## config.mk

```make
export PLATFORM = asap7
export DESIGN_NAME = reg_file_flat
export DESIGN_NICKNAME = d
export VERILOG_FILES = /design/src/rtl/reg_file_pkg.sv /design/src/rtl/reg_file_if.sv /design/src/rtl/reg_file_rf_read_port.sv /design/src/rtl/reg_file.sv /design/src/flat_wrapper.sv
export SDC_FILE = /design/constraint.sdc
export NUM_CORES = 2
export LEC_CHECK = 0
export ABC_CLOCK_PERIOD_IN_PS = 365
export CAP_MARGIN = 20
export CORE_MARGIN = 1
export CORE_UTILIZATION = 28
export CORNER = TC
export DETAILED_ROUTE_END_ITERATION = 8
export DONT_BUFFER_PORTS = 1
export PLACE_DENSITY = 0.55
export RECOVER_POWER = 100
export SKIP_CTS_REPAIR_TIMING = 1
export SYNTH_ARGS = -nofsm -noshare
export SYNTH_HDL_FRONTEND = slang
export SYNTH_SLANG_ARGS = --single-unit
```

## constraint.sdc

```tcl
# times in ps, capacitances in fF
create_clock -name clk -period 365 [get_ports clk]
set_input_delay 0 -clock clk [delete_from_list [all_inputs] [get_ports clk]]
set_output_delay 0 -clock clk [all_outputs]
set_load 1 [all_outputs]
```

## src/rtl/reg_file_pkg.sv

```systemverilog
// Shared constants and types for the architectural register file slice.
// Optional same-cycle commit bypass is enabled by COMMIT_BYPASS_EN.
package reg_file_pkg;

    localparam int XLEN      = 32;
    localparam int REG_IDX_W = 5;
    localparam int ROBWD     = 32;
    localparam int ROBSZ     = 16;

    localparam logic TRUE  = 1'b1;
    localparam logic FALSE = 1'b0;

    typedef logic [REG_IDX_W-1:0] reg_idx_t;

    localparam reg_idx_t X0 = '0;

    // x0 is hardwired: never renamed, written or reported busy.
    function automatic logic is_live(input reg_idx_t r);
        return r != X0;
    endfunction

endpackage

```

## src/rtl/reg_file_if.sv

```systemverilog
// Decoder/ROB facing bundle of the register file: rename, read,
// commit and flush signals. master = decoder/ROB, slave = reg_file.
interface reg_file_if #(
    parameter int TAGW = 32
);
    import reg_file_pkg::*;

    logic            jump_wrong_flag;
    logic            ID_rename_flag;
    reg_idx_t        ID_rename_rd;
    logic [TAGW-1:0] ID_rename_rob_id;
    reg_idx_t        ID_rs1;
    reg_idx_t        ID_rs2;
    logic            RF_rs1_busy;
    logic [TAGW-1:0] RF_rs1_rob_id;
    logic [XLEN-1:0] RF_rs1_val;
    logic            RF_rs2_busy;
    logic [TAGW-1:0] RF_rs2_rob_id;
    logic [XLEN-1:0] RF_rs2_val;
    logic            cmt_flag;
    reg_idx_t        cmt_rd;
    logic [TAGW-1:0] cmt_rob_id;
    logic [XLEN-1:0] cmt_val;

    modport master (
        output jump_wrong_flag,
        output ID_rename_flag,
        output ID_rename_rd,
        output ID_rename_rob_id,
        output ID_rs1,
        output ID_rs2,
        input  RF_rs1_busy,
        input  RF_rs1_rob_id,
        input  RF_rs1_val,
        input  RF_rs2_busy,
        input  RF_rs2_rob_id,
        input  RF_rs2_val,
        output cmt_flag,
        output cmt_rd,
        output cmt_rob_id,
        output cmt_val
    );

    modport slave (
        input  jump_wrong_flag,
        input  ID_rename_flag,
        input  ID_rename_rd,
        input  ID_rename_rob_id,
        input  ID_rs1,
        input  ID_rs2,
        output RF_rs1_busy,
        output RF_rs1_rob_id,
        output RF_rs1_val,
        output RF_rs2_busy,
        output RF_rs2_rob_id,
        output RF_rs2_val,
        input  cmt_flag,
        input  cmt_rd,
        input  cmt_rob_id,
        input  cmt_val
    );

endinterface

```

## src/rtl/reg_file_rf_read_port.sv

```systemverilog
// One combinational register-file read port, with optional forwarding
// of a matching same-cycle commit (COMMIT_BYPASS_EN).
module rf_read_port
    import reg_file_pkg::*;
#(
    parameter int TAGW = 32
) (
    input  reg_idx_t        rs,
    input  logic            reg_busy,
    input  logic [TAGW-1:0] reg_tag,
    input  logic [XLEN-1:0] reg_val,
`ifdef COMMIT_BYPASS_EN
    input  logic            cmt_flag,
    input  reg_idx_t        cmt_rd,
    input  logic [TAGW-1:0] cmt_rob_id,
    input  logic [XLEN-1:0] cmt_val,
`endif
    output logic            busy,
    output logic [TAGW-1:0] rob_id,
    output logic [XLEN-1:0] val
);

    logic live;

`ifdef COMMIT_BYPASS_EN
    logic hit;

    // Only the current producer's commit may release the operand.
    assign hit = live && cmt_flag && (cmt_rd == rs)
              && reg_busy && (reg_tag == cmt_rob_id);
`endif

    assign live = is_live(rs);

    always_comb begin
        busy   = live & reg_busy;
        rob_id = busy ? reg_tag : '0;
        val    = live ? reg_val : '0;
`ifdef COMMIT_BYPASS_EN
        if (hit) begin
            busy   = FALSE;
            rob_id = '0;
            val    = cmt_val;
        end
`endif
    end

endmodule

```

## src/rtl/reg_file.sv

```systemverilog
// Architectural register file plus rename-tag table behind the ROB.
// Build with COMMIT_BYPASS_EN to forward same-cycle commits to reads.
module reg_file
    import reg_file_pkg::*;
#(
    parameter int NREG = 32,
    parameter int TAGW = 32
) (
    input logic         clk,
    input logic         rst,
    input logic         rdy,
    reg_file_if.slave   bus
);

    logic [XLEN-1:0] val_q  [NREG];
    logic [TAGW-1:0] tag_q  [NREG];
    logic            busy_q [NREG];

    logic do_cmt;
    logic do_ren;
    logic cmt_rel;

    assign do_cmt = bus.cmt_flag && is_live(bus.cmt_rd);
    assign do_ren = bus.ID_rename_flag
                 && is_live(bus.ID_rename_rd)
                 && !bus.jump_wrong_flag;

    // Release only if the committing inst is still the latest producer.
    assign cmt_rel = busy_q[bus.cmt_rd]
                  && (tag_q[bus.cmt_rd] == bus.cmt_rob_id);

    always_ff @(posedge clk) begin
        if (rst) begin
            for (int i = 0; i < NREG; i++) begin
                val_q[i]  <= '0;
                tag_q[i]  <= '0;
                busy_q[i] <= FALSE;
            end
        end else if (rdy) begin
            if (do_cmt) begin
                val_q[bus.cmt_rd] <= bus.cmt_val;
                if (cmt_rel)
                    busy_q[bus.cmt_rd] <= FALSE;
            end
            if (do_ren) begin
                busy_q[bus.ID_rename_rd] <= TRUE;
                tag_q[bus.ID_rename_rd]  <= bus.ID_rename_rob_id;
            end
            if (bus.jump_wrong_flag) begin
                for (int i = 0; i < NREG; i++)
                    busy_q[i] <= FALSE;
            end
        end
    end

    rf_read_port #(.TAGW(TAGW)) u_rs1 (
        .rs         (bus.ID_rs1),
        .reg_busy   (busy_q[bus.ID_rs1]),
        .reg_tag    (tag_q[bus.ID_rs1]),
        .reg_val    (val_q[bus.ID_rs1]),
`ifdef COMMIT_BYPASS_EN
        .cmt_flag   (bus.cmt_flag),
        .cmt_rd     (bus.cmt_rd),
        .cmt_rob_id (bus.cmt_rob_id),
        .cmt_val    (bus.cmt_val),
`endif
        .busy       (bus.RF_rs1_busy),
        .rob_id     (bus.RF_rs1_rob_id),
        .val        (bus.RF_rs1_val)
    );

    rf_read_port #(.TAGW(TAGW)) u_rs2 (
        .rs         (bus.ID_rs2),
        .reg_busy   (busy_q[bus.ID_rs2]),
        .reg_tag    (tag_q[bus.ID_rs2]),
        .reg_val    (val_q[bus.ID_rs2]),
`ifdef COMMIT_BYPASS_EN
        .cmt_flag   (bus.cmt_flag),
        .cmt_rd     (bus.cmt_rd),
        .cmt_rob_id (bus.cmt_rob_id),
        .cmt_val    (bus.cmt_val),
`endif
        .busy       (bus.RF_rs2_busy),
        .rob_id     (bus.RF_rs2_rob_id),
        .val        (bus.RF_rs2_val)
    );

endmodule

```

## src/flat_wrapper.sv

```systemverilog
// flat-port wrapper written by rule: the top's interface ports become plain ports
module reg_file_flat import reg_file_pkg::*;
#(
    parameter int NREG = 32,
    parameter int TAGW = 32
)
  (clk, rst, rdy, bus_jump_wrong_flag, bus_ID_rename_flag, bus_ID_rename_rd, bus_ID_rename_rob_id, bus_ID_rs1, bus_ID_rs2, bus_RF_rs1_busy, bus_RF_rs1_rob_id, bus_RF_rs1_val, bus_RF_rs2_busy, bus_RF_rs2_rob_id, bus_RF_rs2_val, bus_cmt_flag, bus_cmt_rd, bus_cmt_rob_id, bus_cmt_val);
  reg_file_if #(.TAGW(TAGW)) bus_i ();
  input logic clk;
  input logic rst;
  input logic rdy;
  input wire logic [$bits(bus_i.jump_wrong_flag)-1:0] bus_jump_wrong_flag;
  input wire logic [$bits(bus_i.ID_rename_flag)-1:0] bus_ID_rename_flag;
  input wire logic [$bits(bus_i.ID_rename_rd)-1:0] bus_ID_rename_rd;
  input wire logic [$bits(bus_i.ID_rename_rob_id)-1:0] bus_ID_rename_rob_id;
  input wire logic [$bits(bus_i.ID_rs1)-1:0] bus_ID_rs1;
  input wire logic [$bits(bus_i.ID_rs2)-1:0] bus_ID_rs2;
  output wire logic [$bits(bus_i.RF_rs1_busy)-1:0] bus_RF_rs1_busy;
  output wire logic [$bits(bus_i.RF_rs1_rob_id)-1:0] bus_RF_rs1_rob_id;
  output wire logic [$bits(bus_i.RF_rs1_val)-1:0] bus_RF_rs1_val;
  output wire logic [$bits(bus_i.RF_rs2_busy)-1:0] bus_RF_rs2_busy;
  output wire logic [$bits(bus_i.RF_rs2_rob_id)-1:0] bus_RF_rs2_rob_id;
  output wire logic [$bits(bus_i.RF_rs2_val)-1:0] bus_RF_rs2_val;
  input wire logic [$bits(bus_i.cmt_flag)-1:0] bus_cmt_flag;
  input wire logic [$bits(bus_i.cmt_rd)-1:0] bus_cmt_rd;
  input wire logic [$bits(bus_i.cmt_rob_id)-1:0] bus_cmt_rob_id;
  input wire logic [$bits(bus_i.cmt_val)-1:0] bus_cmt_val;
  assign bus_i.jump_wrong_flag = bus_jump_wrong_flag;
  assign bus_i.ID_rename_flag = bus_ID_rename_flag;
  assign bus_i.ID_rename_rd = bus_ID_rename_rd;
  assign bus_i.ID_rename_rob_id = bus_ID_rename_rob_id;
  assign bus_i.ID_rs1 = bus_ID_rs1;
  assign bus_i.ID_rs2 = bus_ID_rs2;
  assign bus_RF_rs1_busy = bus_i.RF_rs1_busy;
  assign bus_RF_rs1_rob_id = bus_i.RF_rs1_rob_id;
  assign bus_RF_rs1_val = bus_i.RF_rs1_val;
  assign bus_RF_rs2_busy = bus_i.RF_rs2_busy;
  assign bus_RF_rs2_rob_id = bus_i.RF_rs2_rob_id;
  assign bus_RF_rs2_val = bus_i.RF_rs2_val;
  assign bus_i.cmt_flag = bus_cmt_flag;
  assign bus_i.cmt_rd = bus_cmt_rd;
  assign bus_i.cmt_rob_id = bus_cmt_rob_id;
  assign bus_i.cmt_val = bus_cmt_val;
  reg_file #(.NREG(NREG), .TAGW(TAGW)) u_core (.clk(clk), .rst(rst), .rdy(rdy), .bus(bus_i));
endmodule
```

==> reports/metrics.csv <==
metric,value,unit
period utilization,187,%
GPL Wtd Cong,0.619,
clock skew,14.4,ps
slew at the pin closest to its max-slew limit,695,ps
Die W,85.2,µm
GRT Total Usage,11.6,%
WHS,8.11,ps
worst hold path type,in -> reg,
worst-skew pair later-pin latency,140,ps
relative slew slack,-117,%
complex-gate fraction of the synthesized area,37.4,%
final instance area,2200,µm²
cell leakage power,2390,nW
crit end category,output port,
PwrDens,7240,nW/µm²
Crit path required time,365,ps
1st-iter DRT viols,5441,
port bufs,0,
fill cell count,31300,
FF-to-FF End,u_core.busy_q[18],
status,"complete, but fails checks",
Post-synth ARST share,0,%
Fin. Hold Viols,0,
GR Overflow Total,0,
Seq cells post-synth,2016,
height of the die,85.2,µm
HPWL after DPL,46500,µm
min-delay src,bus_ID_rename_rob_id[2],
share of layout cells above drive strength 1,38.9,%
routed wire length,79900,µm
Adder-Cell Fraction of Synth Area,0,%
CTS buffer count,116,
root buf cell,BUFx16f,
Post-Syn Instances,17000,
Pins Over Slew Limit,539,
Nets,18000,
M3 WL,36200,µm
clock-pin slew on the worst setup and hold paths,18,ps
pin count of the biggest net entering global routing,226,
Synth-to-Final Area Change,13.6,%
Vias,182000,
TritonCTS Sinks,2016,
area of the mapped netlist,1940,µm²
Avg Vias per Cell,9.55,
core area,6890,µm²
Synthesized Nets,17200,
CP Launch Type,input pin,
final setup TNS,-84048,ps
IO Pins,252,
Initial Utilization,28.1,%
"Max FO, Critical Path",166,
WL per Instance,4.19,µm
Crit Path Class,in -> out,
drt first pass iters,5,
vias in the first global route,138000,
Simple-Gate Fraction of Synth Area,20.7,%
CTS max path bufs,4,
CTS tree,built,
WL M4,14200,µm
XOR/XNOR Fraction of Synth Area,0.182,%
failing checks,"max-slew violations, negative setup slack",
hold depth,6,
"Distinct cells, synth",39,
pre-CTS setup slack,-408,ps
Post-DP Area,2030,µm²
Max Cap Viol,0,
Residual DRC,0,
endpoints failing setup,1645,
unrepaired setup endpoints after global routing,true,
WP data arrival,683,ps
CTS H-tree lvls,3,
reg2reg start,u_core.tag_q[19][0],
final core occ,31.9,%
DRT M2 WL,27600,µm
Hold Crit Endpoint,u_core.tag_q[4][2],
maximum VDD drop,5.46,mV
clock period minus worst slack,683,ps
reg2reg setup slack,-105,ps
main combinational cell family by area after synthesis,compound AO/OA/AOI/OAI gates,
Max Fclk,1.46,GHz
post-synthesis sequential area ratio,30.3,%
path depth of the worst reg2reg path,11,
num rows,307,
setup ws final,-318,ps
Die ar.,7260,µm²
diode count,0,
first-pass GRT wire length,99700,µm
"Top FF cell, synth",DFFHQNx1,
Synth Area per Inst,0.114,µm²
post-detailed-route count of antenna-violating nets,0,
YS warnings,1,
## stage by stage
| step | total power, mW | std cells |
|---|---|---|
| floorplan | 8.83 | 17000 |
| global placement | 9.28 | 18000 |
| detailed placement | 9.28 | 18000 |
| CTS | 15.4 | 18200 |
| global route | 16.1 | 19100 |
| finish | 15.9 | 19100 |
## placed cells by master (no fill, tap or decap), drive strengths merged, types with 2 or more instances in the layout
master / count
OR5: 2
OA21: 1563
OA211: 2335
NAND2: 2316
AOI211: 8
BUF: 2889
OA33: 6
AO22: 2
OR3: 1269
AO33: 11
NOR2: 156
AOI22: 2
OAI22: 19
AOI21: 26
OR2: 26
AO221: 84
INV: 1808
AO21: 1411
AND5: 2
OA31: 4
AND2: 66
XOR2: 3
AND3: 574
AO32: 280
OAI21: 954
DFFHQN: 2016
OR4: 122
CKINVDC: 4
NOR3: 6
AND4: 14
XNOR2: 19
OA22: 14
## layer usage
metal	up-vias	track usage, %	part of all wire (%)
M2	102000	27.2	35
M7	-	0.0226	0.025
M4	1213	5.45	18
M6	4	0.245	0.32
M3	17300	22.4	45
M5	106	1.44	2.0
M1	61300	-	-
## worst max-delay path by stage
stage	start	cells after the start	slack, ps	to
finish	bus_ID_rs1[0]	9	-318	bus_RF_rs1_val[19]
global route	bus_ID_rs2[0]	15	-173	bus_RF_rs2_rob_id[12]
CTS	bus_ID_rs2[0]	11	-404	bus_RF_rs2_rob_id[27]
detailed placement	bus_ID_rs2[0]	11	-408	bus_RF_rs2_rob_id[27]
global placement	bus_ID_rs2[0]	11	-449	bus_RF_rs2_rob_id[27]
floorplan	u_core.tag_q[6][11]	11	-37	u_core.busy_q[16]
## synthesized netlist by cell type (122+ instances only)
| cell type | number | share of area [%] |
|---|---|---|
| NAND2x1 | 2316 | 10 |
| AO32x1 | 280 | 1.7 |
| OR3x1 | 1269 | 5.7 |
| NOR2x1 | 156 | 0.70 |
| BUFx2 | 1890 | 7.1 |
| OAI21x1 | 954 | 5.7 |
| OA21x2 | 1563 | 8.2 |
| DFFHQNx1 | 2016 | 30 |
| OR4x1 | 122 | 0.64 |
| AND3x1 | 574 | 2.6 |
| AO21x1 | 1411 | 6.4 |
| OA211x2 | 2335 | 14 |
| INVx1 | 1794 | 4.0 |
## critical path, cell delays in order
cell	delay, ps
BUFx24	29
BUFx24	29
BUFx24	87
OA211x2	150
OR3x1	32
AO21x1	23
AOI21x1	14
INVx2	21
OA21x2	34
## report_power, final
part / internal, mW / switching [mW] / total [mW]
clock network: 3.73 / 2.59 / 6.32
logic: 1.32 / 1.68 / 3.00
registers: 6.59 / 0.0275 / 6.62
## logic make-up after synthesis
kind of cell              count (synthesis)
DFF                                    2016
and+or+nand+nor                        4554
buffers and inverters                  3729
AOI/OAI and AO/OA                      6720
xor gates and xnor gates                 22
## state kept, by name, indices dropped and copies added (netlist names)
signal and flops:
u_core.val_q 992, u_core.busy_q 32, u_core.tag_q 992
## layout make-up
class / instances / area, µm² / share of cell area, %
Sequential cell: 2016 / 588 / 26.7
Clock inverter: 17 / 2.26 / 0.103
Inverter: 1795 / 79.7 / 3.62
Multi-Input combinational cell: 11300 / 1130 / 51.4
Timing Repair Buffer: 2700 / 308 / 14.0
Tap cell: 1077 / 31.4 / 1.43
Clock buffer: 189 / 61.4 / 2.79
Power figures use the tool's default switching activity.
